==> config.mk <==
export PLATFORM = ihp-sg13g2
export DESIGN_NAME = gowin_ddr_align
export DESIGN_NICKNAME = d
export VERILOG_FILES = /design/src/rtl/gowin_ddr_pkg.sv /design/src/rtl/gowin_ddr_lane_align.sv /design/src/rtl/gowin_ddr_align.sv
export SDC_FILE = /design/constraint.sdc
export NUM_CORES = 1
export LEC_CHECK = 0
export BUFFER_PORTS_ARGS = -buffer_cell sg13g2_buf_2
export CAP_MARGIN = 20
export CORE_ASPECT_RATIO = 1.25
export CORE_MARGIN = 22
export CORE_UTILIZATION = 45
export DETAILED_ROUTE_END_ITERATION = 10
export GPL_TIMING_DRIVEN = 0
export HOLD_SLACK_MARGIN = 0.06
export PLACE_DENSITY_LB_ADDON = 0.12
export SYNTH_ARGS = -nofsm -noshare
export SYNTH_HDL_FRONTEND = slang
export SYNTH_SLANG_ARGS = --single-unit
==> constraint.sdc <==
create_clock -name pclk_i -period 1.4 [get_ports pclk_i]
set_input_delay 0.28 -clock pclk_i [delete_from_list [all_inputs] [get_ports pclk_i]]
set_output_delay 0.28 -clock pclk_i [all_outputs]
set_load 0.02 [all_outputs]
==> src/rtl/gowin_ddr_pkg.sv <==
// gowin_ddr_pkg
//   Shared definitions for the IDES8 word-alignment controller: the per-lane
//   state encoding, its width, and the default training word.
//   Optional feature macro: DDR_ALIGN_DLY_EN (adds the IODELAY tap-step state).
`timescale 1ns/1ps
package gowin_ddr_pkg;

   localparam int          STATE_W         = 3;
   localparam logic [7:0]  DEFAULT_PATTERN = 8'hB4;

   typedef enum logic [STATE_W-1:0] {
      ST_IDLE   = 3'd0,
      ST_SETTLE = 3'd1,
      ST_CHECK  = 3'd2,
      ST_SLIP   = 3'd3,
`ifdef DDR_ALIGN_DLY_EN
      ST_STEP   = 3'd4,
`endif
      ST_LOCKED = 3'd5,
      ST_FAIL   = 3'd6
   } lane_state_e;

endpackage

==> src/rtl/gowin_ddr_lane_align.sv <==
// gowin_ddr_lane_align
//   Alignment/training FSM for one deserialised lane. Bitslips the IDES8
//   until the lane word equals PATTERN for MATCH_CNT consecutive cycles; with
//   DDR_ALIGN_DLY_EN defined, also steps the IODELAY tap after every full
//   bitslip sweep.
// Ports
//   pclk_i      parallel clock
//   resetn_i    asynchronous active-low reset
//   start_i     (re)start training
//   word_i      this lane's IDES8 parallel word
//   calib_o     IDES8 CALIB pulse (one bitslip)
//   dly_sdtap_o IODELAY dynamic tap select
//   dly_value_o IODELAY VALUE pulse (one tap step)
//   dly_setn_o  IODELAY direction (0 = increment)
//   locked_o    lane aligned
//   fail_o      search space exhausted
// Macro: DDR_ALIGN_DLY_EN
`timescale 1ns/1ps
module gowin_ddr_lane_align
   import gowin_ddr_pkg::*;
#(
   parameter int               RATIO      = 8,
   parameter logic [RATIO-1:0] PATTERN    = RATIO'(DEFAULT_PATTERN),
   parameter int               SETTLE_CYC = 4,
   parameter int               MATCH_CNT  = 4
`ifdef DDR_ALIGN_DLY_EN
   ,parameter int              TAP_MAX    = 31
`endif
) (
   input  logic             pclk_i,
   input  logic             resetn_i,
   input  logic             start_i,
   input  logic [RATIO-1:0] word_i,
   output logic             calib_o,
   output logic             dly_sdtap_o,
   output logic             dly_value_o,
   output logic             dly_setn_o,
   output logic             locked_o,
   output logic             fail_o
);

   localparam int SLIP_W   = $clog2(RATIO);
   localparam int SETTLE_W = $clog2(SETTLE_CYC + 1);
   localparam int MATCH_W  = $clog2(MATCH_CNT + 1);

   localparam logic [SLIP_W-1:0]   SLIP_LAST   = SLIP_W'(RATIO - 1);
   localparam logic [SETTLE_W-1:0] SETTLE_LAST = SETTLE_W'(SETTLE_CYC - 1);
   localparam logic [MATCH_W-1:0]  MATCH_LAST  = MATCH_W'(MATCH_CNT - 1);

   lane_state_e         state_q,  state_d;
   logic [SLIP_W-1:0]   slip_q,   slip_d;
   logic [SETTLE_W-1:0] settle_q, settle_d;
   logic [MATCH_W-1:0]  match_q,  match_d;
   logic                locked_q, locked_d;
   logic                fail_q,   fail_d;
`ifdef DDR_ALIGN_DLY_EN
   localparam int               TAP_W    = $clog2(TAP_MAX + 1);
   localparam logic [TAP_W-1:0] TAP_LAST = TAP_W'(TAP_MAX);
   logic [TAP_W-1:0]    tap_q,    tap_d;
`endif

   always_ff @(posedge pclk_i or negedge resetn_i) begin
      if (!resetn_i) begin
         state_q  <= ST_IDLE;
         slip_q   <= '0;
         settle_q <= '0;
         match_q  <= '0;
         locked_q <= 1'b0;
         fail_q   <= 1'b0;
`ifdef DDR_ALIGN_DLY_EN
         tap_q    <= '0;
`endif
      end else begin
         state_q  <= state_d;
         slip_q   <= slip_d;
         settle_q <= settle_d;
         match_q  <= match_d;
         locked_q <= locked_d;
         fail_q   <= fail_d;
`ifdef DDR_ALIGN_DLY_EN
         tap_q    <= tap_d;
`endif
      end
   end

   always_comb begin
      state_d  = state_q;
      slip_d   = slip_q;
      settle_d = settle_q;
      match_d  = match_q;
`ifdef DDR_ALIGN_DLY_EN
      tap_d    = tap_q;
`endif
      if (start_i) begin
         // Restart from any state; the tap is deliberately kept so the sweep
         // resumes where it left off.
         state_d  = ST_SETTLE;
         slip_d   = '0;
         settle_d = '0;
         match_d  = '0;
      end else begin
         case (state_q)
            ST_SETTLE: begin
               if (settle_q == SETTLE_LAST) begin
                  state_d  = ST_CHECK;
                  settle_d = '0;
                  match_d  = '0;
               end else begin
                  settle_d = settle_q + SETTLE_W'(1);
               end
            end
            ST_CHECK: begin
               if (word_i == PATTERN) begin
                  if (match_q == MATCH_LAST) state_d = ST_LOCKED;
                  else                       match_d = match_q + MATCH_W'(1);
               end else begin
                  match_d = '0;
                  // One more slip after RATIO-1 would return to the original phase.
                  if (slip_q != SLIP_LAST) begin
                     state_d = ST_SLIP;
                  end else begin
`ifdef DDR_ALIGN_DLY_EN
                     if (tap_q != TAP_LAST) state_d = ST_STEP;
                     else                   state_d = ST_FAIL;
`else
                     state_d = ST_FAIL;
`endif
                  end
               end
            end
            ST_SLIP: begin
               slip_d   = slip_q + SLIP_W'(1);
               settle_d = '0;
               state_d  = ST_SETTLE;
            end
`ifdef DDR_ALIGN_DLY_EN
            ST_STEP: begin
               tap_d    = tap_q + TAP_W'(1);
               slip_d   = '0;
               settle_d = '0;
               state_d  = ST_SETTLE;
            end
`endif
            default: ;
         endcase
      end
      // Status is registered one cycle behind the state, but start clears it
      // immediately so it falls the cycle after start.
      locked_d = !start_i && (state_q == ST_LOCKED);
      fail_d   = !start_i && (state_q == ST_FAIL);
   end

   assign calib_o  = (state_q == ST_SLIP);
   assign locked_o = locked_q;
   assign fail_o   = fail_q;
`ifdef DDR_ALIGN_DLY_EN
   assign dly_sdtap_o = (state_q != ST_IDLE);
   assign dly_value_o = (state_q == ST_STEP);
   assign dly_setn_o  = 1'b0;
`else
   assign dly_sdtap_o = 1'b0;
   assign dly_value_o = 1'b0;
   assign dly_setn_o  = 1'b0;
`endif

endmodule

==> src/rtl/gowin_ddr_align.sv <==
// gowin_ddr_align
//   Multi-lane word-alignment and delay-training controller for IDES8 inputs.
//   One gowin_ddr_lane_align per lane, a registered copy of the parallel
//   words, and the done/error reductions.
// Ports
//   pclk_i         parallel clock (sole clock)
//   resetn_i       asynchronous active-low reset
//   start_i        1-cycle pulse, (re)starts training on all lanes
//   q_in_i         IDES8 Q words, lane i = [i*RATIO +: RATIO]
//   q_out_o        q_in_i registered (1-cycle latency)
//   calib_o        per-lane IDES8 CALIB
//   dly_sdtap_o    per-lane IODELAY SDTAP
//   dly_value_o    per-lane IODELAY VALUE
//   dly_setn_o     per-lane IODELAY SETN
//   lane_locked_o  per-lane lock
//   lane_fail_o    per-lane failure
//   done_o         every lane locked or failed
//   error_o        any lane failed
// Macro: DDR_ALIGN_DLY_EN enables the IODELAY tap sweep.
`timescale 1ns/1ps
module gowin_ddr_align
   import gowin_ddr_pkg::*;
#(
   parameter int               LANES      = 2,
   parameter int               RATIO      = 8,
   parameter logic [RATIO-1:0] PATTERN    = RATIO'(DEFAULT_PATTERN),
   parameter int               SETTLE_CYC = 4,
   parameter int               MATCH_CNT  = 4
`ifdef DDR_ALIGN_DLY_EN
   ,parameter int              TAP_MAX    = 31
`endif
) (
   input  logic                   pclk_i,
   input  logic                   resetn_i,
   input  logic                   start_i,
   input  logic [LANES*RATIO-1:0] q_in_i,
   output logic [LANES*RATIO-1:0] q_out_o,
   output logic [LANES-1:0]       calib_o,
   output logic [LANES-1:0]       dly_sdtap_o,
   output logic [LANES-1:0]       dly_value_o,
   output logic [LANES-1:0]       dly_setn_o,
   output logic [LANES-1:0]       lane_locked_o,
   output logic [LANES-1:0]       lane_fail_o,
   output logic                   done_o,
   output logic                   error_o
);

   logic [LANES*RATIO-1:0] q_out_q;

   always_ff @(posedge pclk_i or negedge resetn_i) begin
      if (!resetn_i) q_out_q <= '0;
      else           q_out_q <= q_in_i;
   end

   assign q_out_o = q_out_q;

   for (genvar gi = 0; gi < LANES; gi++) begin : g_lane
      gowin_ddr_lane_align #(
         .RATIO      (RATIO),
         .PATTERN    (PATTERN),
         .SETTLE_CYC (SETTLE_CYC),
         .MATCH_CNT  (MATCH_CNT)
`ifdef DDR_ALIGN_DLY_EN
         ,.TAP_MAX   (TAP_MAX)
`endif
      ) u_lane (
         .pclk_i      (pclk_i),
         .resetn_i    (resetn_i),
         .start_i     (start_i),
         .word_i      (q_in_i[gi*RATIO +: RATIO]),
         .calib_o     (calib_o[gi]),
         .dly_sdtap_o (dly_sdtap_o[gi]),
         .dly_value_o (dly_value_o[gi]),
         .dly_setn_o  (dly_setn_o[gi]),
         .locked_o    (lane_locked_o[gi]),
         .fail_o      (lane_fail_o[gi])
      );
   end

   assign done_o  = &(lane_locked_o | lane_fail_o);
   assign error_o = |lane_fail_o;

endmodule

After elaboration in Yosys (flattened, before gate mapping)
Cells that the tools add are included.
- register bits: 44
- input bits: 19
- output and inout port bits: 30
- word-level logic and storage cells: 95
- $add $sub $neg: 6
- equal/unequal tests: 24
- multiplexer cells: 32
- bitwise gates (word level): 1
- reductions and logical operators: 19
- operators with widths (cell ; number):
    two-way mux 3 bit ; 26
    == test 3 x 2 -> 1 bit, second input constant ; 8
    case mux 3 bit (2 select lines) ; 4
    adder 3 x 1 -> 3 bit, second input constant ; 6
    case mux 3 bit (3 select lines) ; 2
    == test 8 bit, second input constant ; 2
    != test 4 bit, second input constant ; 4
    == test 3 bit, second input constant ; 4
    AND reduction 3 bit ; 4
    nonzero test 3 bit ; 4
    nonzero test 4 bit ; 2
    == test 3 x 1 -> 1 bit, second input constant ; 2
    != test 3 x 2 -> 1 bit, second input constant ; 2
    != test 3 bit, second input constant ; 2
    logical AND 1 bit ; 4
    nonzero test 2 bit ; 2
    bitwise OR 2 bit ; 1
    AND reduction 2 bit ; 1
    OR reduction 2 bit ; 1
    zero test 1 bit ; 1

Longest topological paths before layout
Gate-level depths: netlist (run 1).
- depth in word-level cells: 5
- depth in mapped cells: 5
- gate-level depth less buffers: 5

By module
From an unflattened synthesis (run 1), not the netlist that was laid out.
- cells, all modules: 188
- area total of the unflattened synthesis: 3559.8 um2
- modules (own cells, without submodules) (module ; instances ; cells an instance ; area each (um2) ; sequential area each (um2)):
    gowin_ddr_lane_align (g_lane[0].u_lane) ; 1 ; 87 ; 1382.6 ; 685.8
    gowin_ddr_lane_align (g_lane[1].u_lane) ; 1 ; 81 ; 1358.9 ; 685.8
    gowin_ddr_align ; 1 ; 20 ; 818.3 ; 783.8

Worst setup path before layout (run 1)
OpenSTA, ideal clock, no wires.
- path type: input -> register
- start point: in q_in_i[14]
- end point: reg g_lane[1].u_lane.state_q[1]
- library setup time: 0.122 ns
- arrival time: 0.954 ns
- required time: 1.278 ns
- path slack: 0.324 ns
- stages on the path: 5
- buffers on the path: 0
- path through: nor4_2 > nor2b_2 > nand2_2 > o21ai_1 > mux2_1
- longest elaborated chain between the ends: 4
- elaborated cells on any way between the ends: 6
- those cells by class: 2 x eq/ne; 3 x mux; 1 x reduce/logical
- RTL lines (item ; RTL line ; text):
    start, declared ; gowin_ddr_align.sv:36 ; input logic [LANES*RATIO-1:0] q_in_i,
    == test 8 bit * ; gowin_ddr_lane_align.sv:113 ; if (word_i == PATTERN) begin
    two-way mux 3 bit ; gowin_ddr_lane_align.sv:113 ;
    case mux 3 bit (3 select lines) ; gowin_ddr_lane_align.sv:102 ; case (state_q)
    two-way mux 3 bit ; gowin_ddr_lane_align.sv:94 ; if (start_i) begin
    end signal, assigned ; gowin_ddr_lane_align.sv:74 ; state_q <= state_d;
    end, declared ; gowin_ddr_lane_align.sv:50 ; lane_state_e state_q, state_d;
Every way passes the cells marked *; elsewhere a longest branch is shown, timed or not.
A chain may end at the register's enable or synchronous reset.

Worst setup path after layout (run 1)
- start point: reg g_lane[1].u_lane.state_q[0]
- end point: out calib_o[1]
- longest elaborated chain between the ends: 1
- RTL lines (item ; RTL line ; text):
    == test 3 x 2 -> 1 bit ; gowin_ddr_lane_align.sv:153 ; assign calib_o = (state_q == ST_SLIP);
    end, declared ; gowin_ddr_align.sv:38 ; output logic [LANES-1:0] calib_o,
Every way passes these cells.

==> impl_metrics.env, run 1 <==
export IMPL_grt_max_degree=9
export IMPL_grt_pass1_wl_um=9510
export IMPL_rsz0062_at_grt="no"
export IMPL_min_to="q_out_o[13]"
export IMPL_r2r_start="g_lane[1].u_lane.state_q[0]"
export IMPL_dpl_instance_area_mm2=0.00402
export IMPL_slew_headroom_pct=88.5
export IMPL_min_from="q_in_i[13]"
export IMPL_p_leak_nw=243
export IMPL_synth_seq_area_share_pct=61.1
export IMPL_fin_worst_skew_ns=0.00683
export IMPL_critPathMaxFanout=6
export IMPL_gp_congestion=0.535
export IMPL_cp_end_kind="primary output"
export IMPL_ys_top_cells_by_count="44 x dfrbpq_1, 20 x nor2_1, 15 x nand2b_1, 14 x buf_1, 13 x a21oi_1"
export IMPL_synth_warnings=1
export IMPL_synthFlopType="dfrbpq_1"
export IMPL_drtIter0Drc=69
export IMPL_dpl_hpwl_um=4780
export IMPL_yosysTopAreaCellShare_pct=61.1
export IMPL_final_cell_count_no_fill=261
export IMPL_clk_path_buf_depth=2
export IMPL_grt_overflow_total=0
export IMPL_path_clk_slew_ns=0.05
export IMPL_max_freq_mhz=786
export IMPL_pin_count=49
export IMPL_post_drt_wl_per_cell_um=23.4
export IMPL_clk_latency_ns=0.23
export IMPL_diodes=0
export IMPL_htree_levels=3
export IMPL_nWellTaps=0
export IMPL_grt_use_total_pct=5.02
export IMPL_hold_buffers=0
export IMPL_antenna_found_initial=0
export IMPL_utilization_pct=53.9
export IMPL_cts_buffers=9
export IMPL_comb_power_share_pct=12.8
export IMPL_fin_crit_sh_pct=90.9
export IMPL_status="completed"
export IMPL_hold_path_class="in2reg"
export IMPL_cts_sinks=44
export IMPL_min_path_cells=1
export IMPL_finalSetupViolCount=0
export IMPL_slew_viol_final=0
export IMPL_final_layout_size_suffix_gt1_share_pct=22.2
export IMPL_cts_tree="built"
export IMPL_firstDrtPassIters=4
export IMPL_r2r_slack_ns=0.29
export IMPL_synth_top_cell_by_area="dfrbpq_1"
export IMPL_drv_fanout=0
export IMPL_worst_pin_slew_ns=0.289
export IMPL_switching_power_w=0.000551
export IMPL_antenna_left=0
export IMPL_initial_core_util_pct=45.6
export IMPL_rows=26
export IMPL_yosys_top_cells_area="dfrbpq_1 61%, nor2_1 4.1%, nand2b_1 3.9%"
export IMPL_grt_pass1_vias=1499
export IMPL_num_nets_final=278
export IMPL_internal_power_w=0.00223
export IMPL_r2r_cells=5
export IMPL_port_buffer_count=42
export IMPL_dieArea_mm2=0.0176
export IMPL_syn_inst=191
export IMPL_dieWidth_um=123
export IMPL_yosysUniqueCellTypes=28
export IMPL_required_ns=1.12
export IMPL_synth_area_mm2=0.00353
export IMPL_p_seq_share_pct=68.3
export IMPL_syn_area_per_cell_um2=18.5
export IMPL_peakVddDrop_uv=6950
export IMPL_coreArea_mm2=0.00774
export IMPL_cp_arrival_ns=0.99
export IMPL_dieHeight_um=143
export IMPL_cts_root_buf="buf_4"
export IMPL_period_minus_slack_ns=1.27
export IMPL_ys_seq_elements=44
export IMPL_cap_violations=0
export IMPL_drcViolationCount=0
export IMPL_critical_path_class="reg2out"
export IMPL_post_route_cell_area_mm2=0.00417
export IMPL_clkPwrFrac_pct=18.9
export IMPL_p_per_area_mw_per_mm2=666
export IMPL_yosys_cell_count_top_type="dfrbpq_1"
export IMPL_tns_ns=0
export IMPL_vias=1424
export IMPL_sw_frac_of_total_pct=19.8
export IMPL_placedCellCount=248
export IMPL_hold_viol_final=0
export IMPL_vias_per_cell=5.46
export IMPL_critPathLaunchType="register"
export IMPL_crit_reg2reg_capture="g_lane[1].u_lane.state_q[1]"
export IMPL_syn_to_final_growth_pct=18.3
export IMPL_routed_wirelength_um=6100
per-layer routing:
layer	vias to the layer above	wire length, um	GRT usage [%]
Metal1	798	-	-
Metal2	616	3740	14.5
Metal3	10	2310	6.79
Metal4	0	38	0
Metal5	-	0	0
worst max-delay path, stage by stage (launching register included):
cell and delay (ns):
dfrbpq_1 0.24, nor2b_1 0.18, and2_1 0.17, buf_1 0.09, buf_2 0.09
worst max-delay path by stage:
stage          slack (ns)  cells past startpoint                           to                         from
6_report             0.13                      4                   calib_o[1]  g_lane[1].u_lane.state_q[0]
5_1_grt              0.03                      4                   calib_o[1]  g_lane[1].u_lane.state_q[0]
4_1_cts              0.07                      4                   calib_o[0]  g_lane[0].u_lane.state_q[2]
3_5_place_dp         0.16                      6  g_lane[1].u_lane.state_q[1]                   q_in_i[14]
3_3_place_gp         0.16                      6  g_lane[1].u_lane.state_q[1]                   q_in_i[14]
2_1_floorplan        0.32                      5  g_lane[1].u_lane.state_q[1]                   q_in_i[14]
through the flow:
step / total power [W] / setup slack [ns] / hold WS (ns)
floorplan: 0.00214 / 0.324 / 0.252
global placement: 0.00226 / 0.160 / 0.265
detailed placement: 0.00228 / 0.161 / 0.267
CTS: 0.00280 / 0.0715 / 0.132
global route: 0.00288 / 0.0341 / 0.115
finish: 0.00278 / 0.128 / 0.140
cell families after synthesis:
| kind of cell | count (synthesis) | synth area share, % |
|---|---|---|
| buffers and inverters | 21 | 3.96 |
| DFF | 44 | 61.1 |
| AOI/OAI and AO/OA | 34 | 9.57 |
| xor gates and xnor gates | 6 | 2.47 |
| other | 1 | 0.206 |
| muxes | 1 | 0.515 |
| and+or+nand+nor | 84 | 22.1 |
area by class of cell:
class,count,area [um2]
sequential,44,2160
fill,433,3570
multi-input combinational,125,1230
clock inverter,4,21.8
clock buffer,9,131
tie,6,43.5
buffer,14,102
timing repair buffer,52,454
inverter,7,38.1
power groups by stage:
stage | Clock, W | Combinational, W | Sequential (W)
floorplan | 0 | 0.000226 | 0.00191
global placement | 0 | 0.000343 | 0.00192
detailed placement | 0 | 0.000357 | 0.00192
CTS | 0.000544 | 0.000359 | 0.00190
global route | 0.000579 | 0.000397 | 0.00191
finish | 0.000525 | 0.000355 | 0.00190
registers in the layout (all words and copies together), names as in the netlist:
name and count:
q_out_o 16, g_lane.u_lane.match_q 6, g_lane.u_lane.settle_q 6, g_lane.u_lane.slip_q 6
g_lane.u_lane.state_q 6, g_lane.u_lane.fail_o 2, g_lane.u_lane.locked_o 2
layout by cell type (no fill, tap or decap), drive strengths merged, types with 8 or more instances in the layout:
cell type / netlist / layout
and2: 8 / 8
nor2: 20 / 20
nand2b: 16 / 16
dfrbpq: 44 / 44
nand2: 12 / 12
a21oi: 13 / 13
o21ai: 11 / 11
buf: 14 / 75
inv: 7 / 11
repair_timing:
item                       4_1_cts  5_1_grt
setup endpoints to repair        0        1
setup buffers                    0        0
gates resized for setup          0        1
(Power assumes the default switching activity.)
==> run 2, diff against run 1 <==
Settings changed: BUFFER_PORTS_ARGS -buffer_cell sg13g2_buf_2 to -buffer_cell sg13g2_buf_4.
==> impl_metrics.env, run 2 (synthesis gave the netlist of run 1 again) <==
export IMPL_status="completed"
export IMPL_grt_overflow_total=0
export IMPL_p_leak_nw=234
export IMPL_tns_ns=0
export IMPL_fin_crit_sh_pct=89.9
export IMPL_drt_metal2_wl_um=3680
export IMPL_hold_buffers=0
export IMPL_clk_path_buf_depth=2
export IMPL_cts_sinks=44
export IMPL_port_buffer_count=42
export IMPL_drtIter0Drc=44
export IMPL_rows=26
export IMPL_critical_path_class="reg2out"
export IMPL_critPathMaxFanout=6
export IMPL_cp_cell_sequence="nor2b_1, and2_1, buf_1, buf_4"
export IMPL_min_from="q_in_i[3]"
export IMPL_antenna_left=0
export IMPL_cts_tree="built"
export IMPL_rsz0062_at_grt="no"
export IMPL_clk_latency_ns=0.22
export IMPL_required_ns=1.12
export IMPL_slowest_stage="dfrbpq_1"
export IMPL_dieWidth_um=123
export IMPL_slew_viol_final=0
export IMPL_grt_use_total_pct=5.07
export IMPL_vias_per_cell=5.51
export IMPL_htree_levels=3
export IMPL_cap_violations=0
export IMPL_cp_end_kind="primary output"
export IMPL_dr_wl_metal3_um=2320
export IMPL_nWellTaps=0
export IMPL_p_per_area_mw_per_mm2=637
export IMPL_firstDrtPassIters=4
export IMPL_slowest_delay_ns=0.23
export IMPL_dieHeight_um=143
export IMPL_max_freq_mhz=795
export IMPL_coreArea_mm2=0.00774
export IMPL_gp_congestion=0.536
export IMPL_grt_max_degree=9
export IMPL_largest_register_ffs=16
export IMPL_utilization_pct=56.9
export IMPL_r2r_slack_ns=0.26
export IMPL_cts_resized=0
export IMPL_grt_pass1_vias=1472
export IMPL_hold_viol_final=0
export IMPL_fin_worst_skew_ns=0.00416
export IMPL_post_drt_wl_per_cell_um=23.2
export IMPL_cts_setup_buffers=0
export IMPL_drcViolationCount=0
export IMPL_grt_pass1_wl_um=9580
export IMPL_antenna_found_initial=0
export IMPL_cts_root_buf="buf_4"
export IMPL_finalSetupViolCount=0
export IMPL_peakVddDrop_uv=4250
export IMPL_initial_core_util_pct=45.6
export IMPL_r2r_cells=5
export IMPL_wl_metal4_um=53
export IMPL_layout_commonest_cell="buf_4"
export IMPL_diodes=0
export IMPL_worst_pin_slew_ns=0.281
export IMPL_path_clk_slew_ns=0.04
export IMPL_dpl_hpwl_um=4800
export IMPL_final_cell_mix="51 x buf_4, 44 x dfrbpq_1, 24 x buf_1"
export IMPL_crit_reg2reg_capture="g_lane[1].u_lane.state_q[1]"
export IMPL_min_path_cells=1
export IMPL_pin_count=49
export IMPL_drv_fanout=0
export IMPL_dieArea_mm2=0.0176
export IMPL_r2r_start="g_lane[1].u_lane.state_q[1]"
export IMPL_min_to="q_out_o[3]"
export IMPL_num_nets_final=278
export IMPL_final_layout_size_suffix_gt1_share_pct=22.2
export IMPL_critPathLaunchType="register"
export IMPL_slew_headroom_pct=88.8
export IMPL_routed_wirelength_um=6050
export IMPL_hold_path_class="in2reg"
export IMPL_path_buf_inv=2
export IMPL_cp_arrival_ns=0.98
export IMPL_period_minus_slack_ns=1.26
export IMPL_vias=1437
export IMPL_cts_buffers=9
export IMPL_crit_family="simple AND/OR/NAND/NOR gates"
export IMPL_syn_to_final_growth_pct=24.8
[run 2: through the flow]
step           hold slack, ns  instances  total power [W]  instance area, um2  setup slack [ns]
4_1_cts                 0.135        261          0.00282                4400            0.0803
2_1_floorplan           0.252        196          0.00214                3560             0.324
6_report                0.144        261          0.00280                4400             0.141
5_1_grt                 0.115        261          0.00292                4400            0.0330
3_5_place_dp            0.268        248          0.00231                4240             0.166
3_3_place_gp            0.262        238          0.00229                4170             0.173
[run 2: worst max-delay path by stage]
stage | start | endpoint | cells past startpoint
3_3_place_gp | q_in_i[14] | g_lane[1].u_lane.state_q[1] | 6
6_report | g_lane[1].u_lane.state_q[0] | calib_o[1] | 4
2_1_floorplan | q_in_i[14] | g_lane[1].u_lane.state_q[1] | 5
5_1_grt | g_lane[1].u_lane.state_q[0] | calib_o[1] | 4
3_5_place_dp | q_in_i[14] | g_lane[1].u_lane.state_q[1] | 6
4_1_cts | g_lane[0].u_lane.state_q[2] | calib_o[0] | 4
[run 2: layout make-up]
type | instances | area [um2]
fillers | 422 | 3340
flip-flops and latches | 44 | 2160
multi-input cells | 125 | 1230
repair buffers | 52 | 682
clock buffers | 9 | 131
plain buffers | 14 | 102
tie cells | 6 | 43.5
inverters | 7 | 38.1
clock inverters | 4 | 21.8
[run 2: power by group]
group / switching [W] / internal, W
clock network: 0.000270 / 0.000245
registers: 0.0000820 / 0.00182
logic: 0.000191 / 0.000194
total: 0.000543 / 0.00226
[run 2: routing by layer]
layer   share of wire, %  GRT usage [%]  vias to the layer above
Metal3                38           6.61                        6
Metal4              0.88              0                        0
Metal2                61           15.0                      632
Metal1                 -              -                      799
Metal5                 0              0                        -
[run 2: worst register-to-register path, delay by kind of cell, from the launching register on]
kind            cells  stage delay, ns
compound gates      1            0.17
mux                 1            0.19
flops               1            0.28
simple gates        3            0.39
